$ cat src/rtl/pipeline_ctrl_if.sv
// Stage-control bus between the pipeline sequencer and the datapath.
// Carries hazard/debug inputs, per-stage rst/en pairs and event counters.
//
// Signals:
//   reg_stall, is_branch_mem : hazard inputs from ID / MEM
//   debug_en, debug_step     : debug halt and step request
//   <stage>_rst, <stage>_en  : IF, ID, EXE, MEM, WB control
//   halted                   : sequencer is in HALT
//   stall_cnt, flush_cnt     : saturating event counters
// master drives the stage controls; slave drives hazard/debug inputs.
interface pipeline_ctrl_if #(
  parameter int CNT_W = 16
);
  logic             reg_stall;
  logic             is_branch_mem;
  logic             debug_en;
  logic             debug_step;
  logic             if_rst;
  logic             if_en;
  logic             id_rst;
  logic             id_en;
  logic             exe_rst;
  logic             exe_en;
  logic             mem_rst;
  logic             mem_en;
  logic             wb_rst;
  logic             wb_en;
  logic             halted;
  logic [CNT_W-1:0] stall_cnt;
  logic [CNT_W-1:0] flush_cnt;

  modport master (
    input  reg_stall,
    input  is_branch_mem,
    input  debug_en,
    input  debug_step,
    output if_rst,
    output if_en,
    output id_rst,
    output id_en,
    output exe_rst,
    output exe_en,
    output mem_rst,
    output mem_en,
    output wb_rst,
    output wb_en,
    output halted,
    output stall_cnt,
    output flush_cnt
  );

  modport slave (
    output reg_stall,
    output is_branch_mem,
    output debug_en,
    output debug_step,
    input  if_rst,
    input  if_en,
    input  id_rst,
    input  id_en,
    input  exe_rst,
    input  exe_en,
    input  mem_rst,
    input  mem_en,
    input  wb_rst,
    input  wb_en,
    input  halted,
    input  stall_cnt,
    input  flush_cnt
  );
endinterface

$ cat src/rtl/pipeline_ctrl.sv
// Stage-control sequencer for the 5-stage MIPS pipeline.
// Handles reset hold, load-use stalls, MEM-resolved branch flushes,
// debug halt/single-step and saturating stall/flush counters.
//
// Ports:
//   clk : clock, rising edge
//   rst : synchronous active-high reset
//   bus : pipeline_ctrl_if.master (hazards in, stage controls out)
module pipeline_ctrl #(
  parameter int RST_HOLD = 4,
  parameter int CNT_W    = 16
) (
  input  logic              clk,
  input  logic              rst,
  pipeline_ctrl_if.master   bus
);

  typedef enum logic [1:0] {
    INIT = 2'd0,
    RUN  = 2'd1,
    HALT = 2'd2,
    STEP = 2'd3
  } state_t;

  localparam logic [3:0] HOLD_INIT = 4'(RST_HOLD - 1);
  localparam logic [CNT_W-1:0] CNT_MAX = '1;

  state_t           state;
  state_t           state_nxt;
  logic [3:0]       hold;
  logic             step_d;
  logic             step_edge;
  logic             active;
  logic             do_flush;
  logic             do_stall;
  logic [CNT_W-1:0] stall_q;
  logic [CNT_W-1:0] flush_q;

  logic if_rst, if_en;
  logic id_rst, id_en;
  logic exe_rst, exe_en;
  logic mem_rst, mem_en;
  logic wb_rst, wb_en;
  logic halted;

  assign step_edge = bus.debug_step & ~step_d;
  assign active    = ~rst & ((state == RUN) | (state == STEP));

  // Branch outranks stall: a stalled instruction in ID is younger
  // than the branch and gets flushed anyway.
  assign do_flush = active & bus.is_branch_mem;
  assign do_stall = active & bus.reg_stall & ~bus.is_branch_mem;

  always_ff @(posedge clk) begin
    if (rst) begin
      state  <= INIT;
      hold   <= HOLD_INIT;
      step_d <= 1'b0;
    end else begin
      state  <= state_nxt;
      step_d <= bus.debug_step;
      if (state == INIT && hold != 4'd0)
        hold <= hold - 4'd1;
    end
  end

  always_comb begin
    state_nxt = state;
    unique case (state)
      INIT: begin
        if (hold == 4'd0)
          state_nxt = bus.debug_en ? HALT : RUN;
      end
      RUN: begin
        if (bus.debug_en)
          state_nxt = HALT;
      end
      HALT: begin
        if (!bus.debug_en)
          state_nxt = RUN;
        else if (step_edge)
          state_nxt = STEP;
      end
      STEP: begin
        state_nxt = bus.debug_en ? HALT : RUN;
      end
    endcase
  end

  always_comb begin
    if_rst  = 1'b1;
    if_en   = 1'b0;
    id_rst  = 1'b1;
    id_en   = 1'b0;
    exe_rst = 1'b1;
    exe_en  = 1'b0;
    mem_rst = 1'b1;
    mem_en  = 1'b0;
    wb_rst  = 1'b1;
    wb_en   = 1'b0;
    halted  = 1'b0;
    if (!rst) begin
      unique case (state)
        INIT: begin
          halted = 1'b0;
        end
        HALT: begin
          // Frozen: no reset, no enable, contents held.
          if_rst  = 1'b0;
          id_rst  = 1'b0;
          exe_rst = 1'b0;
          mem_rst = 1'b0;
          wb_rst  = 1'b0;
          halted  = 1'b1;
        end
        RUN, STEP: begin
          if_rst  = 1'b0;
          wb_rst  = 1'b0;
          if_en   = 1'b1;
          wb_en   = 1'b1;
          unique case (1'b1)
            bus.is_branch_mem: begin
              // Squash the three younger instructions.
              id_rst  = 1'b1;
              exe_rst = 1'b1;
              mem_rst = 1'b1;
            end
            bus.reg_stall & ~bus.is_branch_mem: begin
              // Hold IF/ID, bubble into EXE.
              if_en   = 1'b0;
              id_rst  = 1'b0;
              exe_rst = 1'b1;
              mem_rst = 1'b0;
              mem_en  = 1'b1;
            end
            ~bus.reg_stall & ~bus.is_branch_mem: begin
              id_rst  = 1'b0;
              id_en   = 1'b1;
              exe_rst = 1'b0;
              exe_en  = 1'b1;
              mem_rst = 1'b0;
              mem_en  = 1'b1;
            end
          endcase
        end
      endcase
    end
  end

  always_ff @(posedge clk) begin
    if (rst) begin
      stall_q <= '0;
      flush_q <= '0;
    end else begin
      if (do_flush && flush_q != CNT_MAX)
        flush_q <= flush_q + 1'b1;
      if (do_stall && stall_q != CNT_MAX)
        stall_q <= stall_q + 1'b1;
    end
  end

  assign bus.if_rst    = if_rst;
  assign bus.if_en     = if_en;
  assign bus.id_rst    = id_rst;
  assign bus.id_en     = id_en;
  assign bus.exe_rst   = exe_rst;
  assign bus.exe_en    = exe_en;
  assign bus.mem_rst   = mem_rst;
  assign bus.mem_en    = mem_en;
  assign bus.wb_rst    = wb_rst;
  assign bus.wb_en     = wb_en;
  assign bus.halted    = halted;
  assign bus.stall_cnt = stall_q;
  assign bus.flush_cnt = flush_q;

endmodule

$ cat src/flat_wrapper.sv
// flat-port wrapper written by rule: the top's interface ports become plain ports
module pipeline_ctrl_flat 
#(
  parameter int RST_HOLD = 4,
  parameter int CNT_W    = 16
)
  (clk, rst, bus_reg_stall, bus_is_branch_mem, bus_debug_en, bus_debug_step, bus_if_rst, bus_if_en, bus_id_rst, bus_id_en, bus_exe_rst, bus_exe_en, bus_mem_rst, bus_mem_en, bus_wb_rst, bus_wb_en, bus_halted, bus_stall_cnt, bus_flush_cnt);
  pipeline_ctrl_if #(.CNT_W(CNT_W)) bus_i ();
  input  logic clk;
  input  logic rst;
  input wire logic [$bits(bus_i.reg_stall)-1:0] bus_reg_stall;
  input wire logic [$bits(bus_i.is_branch_mem)-1:0] bus_is_branch_mem;
  input wire logic [$bits(bus_i.debug_en)-1:0] bus_debug_en;
  input wire logic [$bits(bus_i.debug_step)-1:0] bus_debug_step;
  output wire logic [$bits(bus_i.if_rst)-1:0] bus_if_rst;
  output wire logic [$bits(bus_i.if_en)-1:0] bus_if_en;
  output wire logic [$bits(bus_i.id_rst)-1:0] bus_id_rst;
  output wire logic [$bits(bus_i.id_en)-1:0] bus_id_en;
  output wire logic [$bits(bus_i.exe_rst)-1:0] bus_exe_rst;
  output wire logic [$bits(bus_i.exe_en)-1:0] bus_exe_en;
  output wire logic [$bits(bus_i.mem_rst)-1:0] bus_mem_rst;
  output wire logic [$bits(bus_i.mem_en)-1:0] bus_mem_en;
  output wire logic [$bits(bus_i.wb_rst)-1:0] bus_wb_rst;
  output wire logic [$bits(bus_i.wb_en)-1:0] bus_wb_en;
  output wire logic [$bits(bus_i.halted)-1:0] bus_halted;
  output wire logic [$bits(bus_i.stall_cnt)-1:0] bus_stall_cnt;
  output wire logic [$bits(bus_i.flush_cnt)-1:0] bus_flush_cnt;
  assign bus_i.reg_stall = bus_reg_stall;
  assign bus_i.is_branch_mem = bus_is_branch_mem;
  assign bus_i.debug_en = bus_debug_en;
  assign bus_i.debug_step = bus_debug_step;
  assign bus_if_rst = bus_i.if_rst;
  assign bus_if_en = bus_i.if_en;
  assign bus_id_rst = bus_i.id_rst;
  assign bus_id_en = bus_i.id_en;
  assign bus_exe_rst = bus_i.exe_rst;
  assign bus_exe_en = bus_i.exe_en;
  assign bus_mem_rst = bus_i.mem_rst;
  assign bus_mem_en = bus_i.mem_en;
  assign bus_wb_rst = bus_i.wb_rst;
  assign bus_wb_en = bus_i.wb_en;
  assign bus_halted = bus_i.halted;
  assign bus_stall_cnt = bus_i.stall_cnt;
  assign bus_flush_cnt = bus_i.flush_cnt;
  pipeline_ctrl #(.RST_HOLD(RST_HOLD), .CNT_W(CNT_W)) u_core (.clk(clk), .rst(rst), .bus(bus_i));
endmodule
$ cat config.mk
export PLATFORM = ihp-sg13g2
export DESIGN_NAME = pipeline_ctrl_flat
export DESIGN_NICKNAME = d
export VERILOG_FILES = /design/src/rtl/pipeline_ctrl_if.sv /design/src/rtl/pipeline_ctrl.sv /design/src/flat_wrapper.sv
export SDC_FILE = /design/constraint.sdc
export NUM_CORES = 1
export LEC_CHECK = 0
export CELL_PAD_IN_SITES_DETAIL_PLACEMENT = 1
export CELL_PAD_IN_SITES_GLOBAL_PLACEMENT = 2
export CORE_ASPECT_RATIO = 1.5
export CORE_MARGIN = 22
export CORE_UTILIZATION = 40
export DETAILED_ROUTE_END_ITERATION = 10
export DONT_BUFFER_PORTS = 1
export GPL_TIMING_DRIVEN = 0
export PLACE_DENSITY_LB_ADDON = 0.1
export SLEW_MARGIN = 40
export SYNTH_ARGS = -nofsm -noshare
export SYNTH_HDL_FRONTEND = slang
export SYNTH_SLANG_ARGS = --single-unit
$ cat constraint.sdc
create_clock -name clk -period 1.4 [get_ports clk]
set_input_delay 0.21 -clock clk [delete_from_list [all_inputs] [get_ports clk]]
set_output_delay 0.21 -clock clk [all_outputs]
set_load 0.05 [all_outputs]
# --- After elaboration in Yosys (flattened, before gate mapping) ---
# Cells that the tools add are included.
op_classes:
  n_reduce_logical: 11
  n_eq_ne: 8
  add_sub_neg: 3
  muxes: 27
  bitwise: 12
ops:
  columns: ["cell", "n"]
  rows:
  - ["16-bit by 1-bit adder with 16-bit output, second input constant", 2]
  - ["16-bit inequality test, second input constant", 2]
  - ["1-bit two-way mux", 17]
  - ["2-bit two-way mux", 5]
  - ["1-bit case mux with 2 select lines", 4]
  - ["2-bit case mux with 4 select lines", 1]
  - ["1-bit bitwise AND", 7]
  - ["2-bit OR reduction", 3]
  - ["2-bit equality test, second input constant", 2]
  - ["4-bit zero test", 1]
  - ["2-bit inequality test, second input constant", 2]
  - ["1-bit NOT", 4]
  - ["4-bit nonzero test", 1]
  - ["4-bit by 1-bit subtractor with 4-bit output, second input constant", 1]
  - ["1-bit logical AND", 3]
  - ["3-bit by 2-bit inequality test with 1-bit output, second input constant", 1]
  - ["3-bit AND reduction", 1]
  - ["3-bit OR reduction", 1]
  - ["2-bit by 1-bit equality test with 1-bit output, second input constant", 1]
  - ["2-bit zero test", 1]
  - ["1-bit bitwise OR", 1]
word_totals:
  in_bits: 6
  regBits: 39
  out_inout_bits: 43

# --- Logic depth before layout (Yosys ltp) ---
# Gate-level depths: netlist (run 1).
depth:
  depth_word: 6
  ltp_mapped: 6
  depth_no_buf: 5

# --- Worst setup path before layout (run 1) ---
# Ideal clock, no wire load.
synth_timing:
  path_kind: "input -> output"
  startpoint: "input port rst"
  endpoint: "output port bus_id_en"
  stages: 3
  arrival_time_ns: 1.195
  slack_ns: -0.005
  required_time_ns: 1.190
  n_path_buf: 1
  cell_sequence: "nand2b_2 -> nor3_1 -> buf_1"
synth_via:
  elab_chain_len: 1
synth_rtl:
  columns: ["element", "line_no", "source"]
  rows:
  - ["start: declaration", "flat_wrapper.sv:10", "input logic rst;"]
  - ["1-bit two-way mux", null, null]
  - ["end: declaration", "flat_wrapper.sv:18", "output wire logic [$bits(bus_i.id_en)-1:0] bus_id_en;"]
# No other way between the ends.

# --- Worst setup path in the final report (run 1) ---
layout_timing:
  startpoint: "register u_core.state[0]"
  endpoint: "output port bus_id_en"
layout_via:
  elab_chain_len: 4
  elab_cells_between_ends: 5
  cone_classes: "eq/ne: 2; mux: 2; reduce/logical: 1"
layout_rtl:
  columns: ["element", "line_no", "source"]
  rows:
  - ["start: declaration", "pipeline_ctrl.sv:28", "state_t state;"]
  - ["start signal: assignment", "pipeline_ctrl.sv:60", "state <= state_nxt;"]
  - ["2-bit equality test / 2-bit by 1-bit equality test with 1-bit output (equally long branches)", null, null]
  - ["2-bit OR reduction (*)", null, null]
  - ["1-bit two-way mux (*) (2 in series)", null, null]
# Mark *: on every way between the ends. The rest lies on a longest branch, timed or not.

==> reports/qor.yml, run 1 <==
status:
  status: "completed"
cells_and_area:
  fill_cells: 702
  nets: 335
  final_common_cell: "tiehi"
  stdcell_count: 328
  num_antenna_cells: 0
  final_layout_size_suffix_gt1_frac: 0.155
  layout_common_cells: "tiehi, buf_1, dfrbpq_1"
  syn_to_final_growth_pct: 20.4
route:
  route.detailed.drc: 0
  viasPerCell: 5.96
  drtIter0Drc: 82
  dr.pass1.iters: 4
  routed_wl_microns: 9180
  drtAntennaViolNets: 0
  dr_total_vias: 1956
  wl_per_cell_microns: 28.0
timing:
  worst_pin_slew_ns: 0.462
  fin_crit_sh: 0.984
  slew_headroom: 0.816
  fin_ws_ns: 0.0218
  rsz0062_at_grt: "yes"
  drv_fanout: 0
  hold_viol: 0
  fin_crit_ns: 1.38
  finalSetupViolations: 0
  hold_ws_ns: 0.0702
  max_freq_ghz: 0.726
  skew_ns: 0.00481
  slew_viol_final: 0
logic_synthesis:
  synthCells: 253
  ys_ff_latch: 39
  ys_warn_count: 1
  avgSynthCellArea_sq_um: 15.6
  netlist_area_sq_um: 3950
  synth.distinct_cells: 30
  ys_seq_area_frac: 0.484
global_routing:
  antenna_found_initial: 0
  grt_pass1_wl_microns: 14000
  gr-total-overflow: 0
  grt_util_metal3: 0.0834
  busiest_layer: "Metal2"
  gr-usage-all-layers: 0.0626
  use_metal4: 0
  use_metal2: 0.178
  grt_pass1_vias: 1951
  grt_start_max_net_pins: 9
cts:
  htree_levels: 3
  cts_tree: "done"
  numClockSinks: 39
  numCtsBuffers: 9
  cts-root-buf: "buf_4"
  ctsHoldBuffers: 0
  insertion_delay_ns: 0.23
  clockBufferDepth: 2
  clkSlewWorstSetupHoldPaths_ns: 0.04
place:
  gp_congestion: 0.500
  place_inst: 300
  port_buffers: 0
  post-dp-hpwl_microns: 6940
  pre_cts_slack_ns: -0.290
pwr:
  vdd_ir_drop_max_mv: 3.00
  leakage_uw: 0.298
  power_density_nw_per_um2: 453
  finalPower_uw: 2150
setup_path:
  r2r_cells: 6
  endpoint: "bus_id_en"
  crit_path_end_kind: "output pin"
  worstPathRequired_ns: 1.19
  reg2reg_from: "u_core.bus.stall_cnt[1]"
  path_class: "reg2out"
  rr_endpoint: "u_core.bus.stall_cnt[14]"
  critPathArrivalTime_ns: 1.17
  path_max_fanout: 6
  rrSetupSlack_ns: 0.06
  critPathLaunchType: "flip-flop"
  crit_start: "u_core.state[0]"
die:
  start_util: 0.405
  placementRows: 32
  die_w_microns: 125
  num_tap_cells: 0
  fp.coreArea_sq_um: 9750
  dieArea_sq_um: 20700
  die_h_microns: 166
  io_pins: 49
worst_hold_path:
  holdCritPathClass: "in2reg"
flow_run:
  maxCapViolations: 0
-- power breakdown --
part	total, uW	switching, uW	internal [uW]
Sequential	1530	9.73	1520
Combinational	121	79.6	41.1
Clock	499	261	238
-- stage by stage --
| step | utilization | TNS (ns) | instance area (sq um) |
|---|---|---|---|
| after floorplan | - | 0 | 4230 |
| after global placement | 0.434 | -0.528 | 4230 |
| after detailed placement | 0.440 | -2.76 | 4300 |
| after CTS | 0.474 | -0.0400 | 4620 |
| after global routing | 0.487 | -0.0861 | 4750 |
| final | 0.487 | 0 | 4750 |
-- synth_stat cells --
master,number,area [sq um]
buf_8,2,47.2
a21oi_1,21,191
nand3b_1,1,12.7
nand2_1,15,109
nor2_1,20,145
nand3_1,14,127
or3_1,4,50.8
nor4_2,1,21.8
nor3_2,1,16.3
and4_1,5,72.6
xnor2_1,1,14.5
nand2b_2,1,14.5
buf_1,8,58.1
nand4_1,12,131
or4_1,3,43.5
a21o_1,2,25.4
tiehi,1,7.26
a221oi_1,6,87.1
or2_1,2,18.1
nor2b_1,8,72.6
nand2b_1,1,9.07
o21ai_1,13,118
inv_1,22,120
nor3_1,25,227
nor4_1,7,76.2
mux2_1,5,90.7
dfrbpq_1,39,1910
and3_1,4,50.8
and2_1,6,54.4
buf_2,3,27.2
-- layout make-up --
class | count | area [sq um] | area share
sequential | 39 | 1940 | 0.408
multi-input combinational | 178 | 1830 | 0.385
clock buffer | 9 | 131 | 0.0275
inverter | 22 | 122 | 0.0256
tie | 39 | 283 | 0.0596
clock inverter | 1 | 5.44 | 0.00115
buffer | 13 | 167 | 0.0351
timing repair buffer | 27 | 278 | 0.0584
-- flip-flops by register name, summed over array words and instances, names as in the netlist --
signal,flops
u_core.bus.flush_cnt,16
u_core.bus.stall_cnt,16
u_core.hold,4
u_core.state,2
u_core.step_d,1
-- what timing repair did --
item,4_1_cts,5_1_grt
gates resized for setup,26,11
setup buffers,8,10
pin swaps,6,8
endpoints found under the setup margin,28,31
-- per-layer routing --
| layer | vias to the layer above | wire [microns] |
|---|---|---|
| Metal4 | 0 | 63 |
| Metal3 | 20 | 3460 |
| Metal1 | 1043 | - |
| Metal5 | - | 0 |
| Metal2 | 893 | 5660 |
-- critical path: stages, from the launching register on --
cell and delay [ns]:
dfrbpq_1 0.19, buf_8 0.08, buf_16 0.06, nand2b_2 0.06, nor3_2 0.35, buf_8 0.19
-- logic make-up (layout without fill, tap and decap cells) --
logic type | Yosys count | after routing | share of synthesized area
other cells | 1 | 39 | 0.00184
xor+xnor | 1 | 1 | 0.00368
simple gates | 130 | 130 | 0.317
buf+inv | 35 | 72 | 0.0639
mux | 5 | 5 | 0.0230
flops | 39 | 39 | 0.484
compound gates | 42 | 42 | 0.107
-- worst min-delay path by stage --
stage / from / to / slack [ns] / depth (start not counted)
after floorplan: u_core.hold[3] / u_core.hold[3] / 0.27 / 2
after global placement: u_core.hold[3] / u_core.hold[3] / 0.29 / 2
after detailed placement: u_core.hold[3] / u_core.hold[3] / 0.30 / 2
after CTS: bus_debug_step / u_core.step_d / 0.05 / 1
after global routing: bus_debug_step / u_core.step_d / 0.04 / 1
final: bus_debug_step / u_core.step_d / 0.07 / 1
No activity file was read; power rests on OpenSTA's default activity.
==> run 2: changes to the inputs <==
==> constraint.sdc (replaced) <==
create_clock -name clk -period 1.4 [get_ports clk]
set_input_delay 0.07 -clock clk [delete_from_list [all_inputs] [get_ports clk]]
set_output_delay 0.07 -clock clk [all_outputs]
set_load 0.05 [all_outputs]
==> run 2 against run 1 <==
Against the previous run: clock-buffer cell count did not move; global-route usage fell by 0.059 points; first-iteration DRC count fell by 30%; critical path depth rose by 1; clock power rose by 2%; largest cell class unchanged; largest power group unchanged.
==> reports/qor.yml, run 2 (synthesis gave the netlist of run 1 again) <==
die:
  dieArea_sq_um: 20700
  die_w_microns: 125
  num_tap_cells: 0
  io_pins: 49
  placementRows: 32
  die_h_microns: 166
  start_util: 0.405
  fp.coreArea_sq_um: 9750
cts:
  clockBufferDepth: 2
  numClockSinks: 39
  insertion_delay_ns: 0.23
  clkSlewWorstSetupHoldPaths_ns: 0.04
  cts_tree: "done"
  numCtsBuffers: 9
  htree_levels: 3
  cts-root-buf: "buf_4"
cells_and_area:
  final_layout_size_suffix_gt1_frac: 0.151
  layout_common_cells: "tiehi, dfrbpq_1, nor3_1"
  fill_cells: 702
  nets: 332
  fin_area_sq_um: 4660
  num_antenna_cells: 0
  final_common_cell: "tiehi"
  syn_to_final_growth_pct: 18.1
  utilization: 0.478
route:
  drtAntennaViolNets: 0
  dr_wl_metal3_microns: 3480
  routed_wl_microns: 9140
  wl_per_cell_microns: 28.1
  dr.pass1.iters: 4
  viasPerCell: 6.00
  dr_total_vias: 1951
  wl_metal4_microns: 78
  wl_metal2_microns: 5580
  drtIter0Drc: 57
  route.detailed.drc: 0
timing:
  skew_ns: 0.00665
  fin_crit_ns: 1.31
  drv_fanout: 0
  max_freq_ghz: 0.762
  hold_ws_ns: 0.0557
  finalSetupViolations: 0
  fin_crit_sh: 0.938
  worst_pin_slew_ns: 0.669
  hold_viol: 0
  slew_headroom: 0.733
  slew_viol_final: 0
  fin_ws_ns: 0.0870
global_routing:
  gr-total-overflow: 0
  grt_pass1_wl_microns: 13900
  grt_start_max_net_pins: 9
  gr-usage-all-layers: 0.0620
  grt_pass1_vias: 1989
  antenna_found_initial: 0
place:
  placed_cell_area_sq_um: 4290
  post-dp-hpwl_microns: 7080
  pre_cts_slack_ns: -0.285
  gp_congestion: 0.499
  port_buffers: 0
status:
  status: "completed"
worst_hold_path:
  hold_depth: 3
  holdCritPathClass: "in2reg"
pwr:
  vdd_ir_drop_max_mv: 4.20
  power_density_nw_per_um2: 462
  leakage_uw: 0.304
  finalPower_uw: 2160
setup_path:
  path_class: "reg2out"
  critPathLaunchType: "flip-flop"
  critPathArrivalTime_ns: 1.24
  worstPathRequired_ns: 1.33
  crit_path_end_kind: "output pin"
  r2r_cells: 4
  path_max_fanout: 8
flow_run:
  maxCapViolations: 0
run 2: what timing repair did:
action | CTS | global route
gates resized for setup | 21 | 11
setup endpoints to repair | 23 | 29
pin swaps | 6 | 7
setup buffers | 6 | 8
endpoints found under the hold margin | 3 | 0
hold buffers | 2 | 0
run 2: layout make-up:
class | instances | area [sq um] | area share
plain buffers | 12 | 134 | 0.0288
clock buffers | 9 | 131 | 0.0280
clock inverters | 1 | 5.44 | 0.00117
inverters | 22 | 123 | 0.0265
multi-input cells | 178 | 1830 | 0.391
flip-flops and latches | 39 | 1940 | 0.416
tie cells | 39 | 283 | 0.0607
repair buffers | 25 | 223 | 0.0479
run 2: through the flow:
step / setup TNS, ns / cells
after floorplan: 0 / 291
after global placement: -0.586 / 291
after detailed placement: -2.70 / 300
after CTS: 0 / 318
after global routing: -0.0152 / 325
final: 0 / 325
run 2: path summary, 6_finish.rpt:
kind | start | endpoint | slack (ns)
setup reg to reg | u_core.bus.flush_cnt[6] | u_core.bus.flush_cnt[9] | 0.09
hold / removal | bus_is_branch_mem | u_core.bus.stall_cnt[0] | 0.06
setup / recovery | u_core.state[0] | bus_mem_en | 0.09
hold reg to reg | u_core.hold[3] | u_core.hold[3] | 0.30
run 2: report_power, final:
part	internal (uW)	switching, uW
Combinational	35.6	77.8
Clock	238	271
Sequential	1520	10.1
run 2: critical path, cell delays in order (launching register included):
cell	delay [ns]
dfrbpq_1	0.19
buf_8	0.07
buf_2	0.11
nand2b_2	0.08
buf_4	0.09
buf_1	0.08
nor2_1	0.38
run 2: routing by layer:
metal | GRT usage | vias to the layer above | share of wire
Metal5 | 0 | - | 0
Metal1 | - | 1040 | -
Metal4 | 0 | 0 | 0.0085
Metal2 | 0.180 | 895 | 0.61
Metal3 | 0.0803 | 16 | 0.38
==> run 3: changes to the inputs <==
--- a/config.mk
+++ b/config.mk
@@ -5,11 +5,12 @@
 export SDC_FILE = /design/constraint.sdc
 export NUM_CORES = 1
 export LEC_CHECK = 0
+export ABC_AREA = 1
 export CELL_PAD_IN_SITES_DETAIL_PLACEMENT = 1
 export CELL_PAD_IN_SITES_GLOBAL_PLACEMENT = 2
 export CORE_ASPECT_RATIO = 1.5
 export CORE_MARGIN = 22
-export CORE_UTILIZATION = 40
+export CORE_UTILIZATION = 39
 export DETAILED_ROUTE_END_ITERATION = 10
 export DONT_BUFFER_PORTS = 1
 export GPL_TIMING_DRIVEN = 0
==> run 3 against run 2 <==
Against the previous run: flip-flop and latch count unchanged; the run now ends with negative setup slack unresolved; area after synthesis down 3.5%; largest power group unchanged; maximum frequency down 26%; highest routed layer unchanged; final area up 13%; core utilization up 8.2 points; worst setup slack worse by 0.46 ns; non-clock buffer count up 31; clock skew about the same; first-iteration DRC count up 30%; critical endpoint is now u_core.bus.stall_cnt[6]; largest cell class unchanged; clock-buffer cell count up 5.
==> reports/qor.yml, run 3 <==
status:
  status: "finished, violations left"
  violations: "negative setup slack"
logic_synthesis:
  ys_ff_latch: 39
  netlist_area_sq_um: 3810
  synth_top_area_frac: 0.501
  synthCells: 261
  synth_top_area_cell: "dfrbpq_1"
  synth_ff_type: "dfrbpq_1"
  ys_top_cells_by_count: "nand2_1, dfrbpq_1, inv_1"
  avgSynthCellArea_sq_um: 14.6
  ys_warn_count: 1
  synthTopCellsByArea: "dfrbpq_1, nand2_1, a21oi_1"
  ys_seq_area_frac: 0.501
  synth.distinct_cells: 24
  synth_most_common_cell: "nand2_1"
place:
  port_buffers: 0
  place_inst: 306
  post-dp-hpwl_microns: 6450
  gp_congestion: 0.500
  pre_cts_slack_ns: -0.621
timing:
  worst_pin_slew_ns: 0.748
  skew_ns: 0.00680
  drv_fanout: 0
  fin_ws_ns: -0.370
  finalSetupViolations: 30
  slew_viol_final: 0
  fin_crit_ns: 1.77
  rsz0062_at_grt: "yes"
  slew_headroom: 0.702
  max_freq_ghz: 0.565
  timing.setup.tns_ns: -5.80
  fin_crit_sh: 1.26
  hold_viol: 0
cells_and_area:
  utilization: 0.560
  layout_common_cells: "buf_1, tiehi, inv_1"
  stdcell_count: 371
  nets: 373
  num_antenna_cells: 0
  final_common_cell: "buf_1"
  final_layout_size_suffix_gt1_frac: 0.315
  syn_to_final_growth_pct: 38.0
global_routing:
  antenna_found_initial: 0
  grt_start_max_net_pins: 9
  gr-total-overflow: 0
  gr-usage-all-layers: 0.0669
  grt_pass1_vias: 2107
  grt_pass1_wl_microns: 14600
cts:
  numCtsBuffers: 9
  clkSlewWorstSetupHoldPaths_ns: 0.05
  cts_tree: "done"
  numClockSinks: 39
  clockBufferDepth: 2
  insertion_delay_ns: 0.24
  htree_levels: 3
  cts-root-buf: "buf_4"
route:
  drtIter0Drc: 74
  dr_total_vias: 1978
  dr.pass1.iters: 2
  routed_wl_microns: 9380
  wl_metal4_microns: 39
  viasPerCell: 5.33
  wl_metal2_microns: 6030
  wl_per_cell_microns: 25.3
  route.detailed.drc: 0
  drtAntennaViolNets: 0
  dr_wl_metal3_microns: 3310
die:
  num_tap_cells: 0
  dieArea_sq_um: 20600
  die_w_microns: 125
  fp.coreArea_sq_um: 9390
  die_h_microns: 165
  io_pins: 49
  placementRows: 31
  start_util: 0.406
pwr:
  leakage_uw: 0.249
  power_density_nw_per_um2: 485
  finalPower_uw: 2550
  vdd_ir_drop_max_mv: 3.21
setup_path:
  critPathArrivalTime_ns: 1.89
  crit_path_end_kind: "flip-flop"
  worstPathRequired_ns: 1.52
  path_max_fanout: 4
  r2r_cells: 13
  rrSetupSlack_ns: -0.37
  path_class: "reg2reg"
  critPathLaunchType: "flip-flop"
worst_hold_path:
  holdCritPathClass: "in2reg"
  hold_depth: 3
flow_run:
  maxCapViolations: 0
==> run 3: power by group <==
group / switching (uW) / internal, uW
Clock: 277 / 278
Combinational: 250 / 145
Sequential: 32.1 / 1570
==> run 3: through the flow <==
step           cell area (sq um)  hold WS (ns)
2_1_floorplan               4140         0.164
3_3_place_gp                4140         0.171
3_5_place_dp                4190         0.175
4_1_cts                     5080        0.0485
5_1_grt                     5260        0.0560
6_report                    5260        0.0634
==> run 3: final timing paths <==
check,from,endpoint
hold / removal,bus_debug_en,u_core.state[0]
setup reg to reg,u_core.bus.stall_cnt[1],u_core.bus.stall_cnt[6]
hold reg to reg,u_core.hold[3],u_core.hold[3]
setup / recovery,u_core.bus.stall_cnt[1],u_core.bus.stall_cnt[6]
==> run 3: what timing repair did <==
item,in CTS,in global routing
hold endpoints to repair,2,0
resized for setup,76,29
pin swaps,28,29
endpoints found under the setup margin,34,36
setup buffers,65,15
hold buffers,2,0
==> run 3: layout make-up <==
type,count,area [sq um]
tie cells,39,283
plain buffers,11,181
fillers,659,4140
flip-flops and latches,39,1940
clock buffers,14,167
inverters,33,196
repair buffers,57,668
multi-input cells,177,1820
clock inverters,1,5.44
==> run 3: cell families after synthesis <==
kind of cell,Yosys count,share of synthesized area
buf+inv,44,0.0838
other cells,1,0.00190
xor+xnor,6,0.0229
compound gates,39,0.0995
flops,39,0.501
simple gates,132,0.290
==> run 3: layer usage <==
metal / part of all wire / global-route usage
Metal2: 0.64 / 0.205
Metal3: 0.35 / 0.0809
Metal4: 0.0042 / 0
Metal5: 0 / 0
==> run 3: worst max-delay path, stage by stage (launching register included) <==
cell and delay (ns):
dfrbpq_2 0.28, nand2_2 0.11, nor3_2 0.09, nand4_1 0.16
nor3_2 0.12, buf_1 0.09, nand3_1 0.12, nor3_2 0.11
nand3_1 0.14, buf_8 0.13, buf_1 0.10, nand3_1 0.07
nand2_1 0.06, nor2_1 0.06
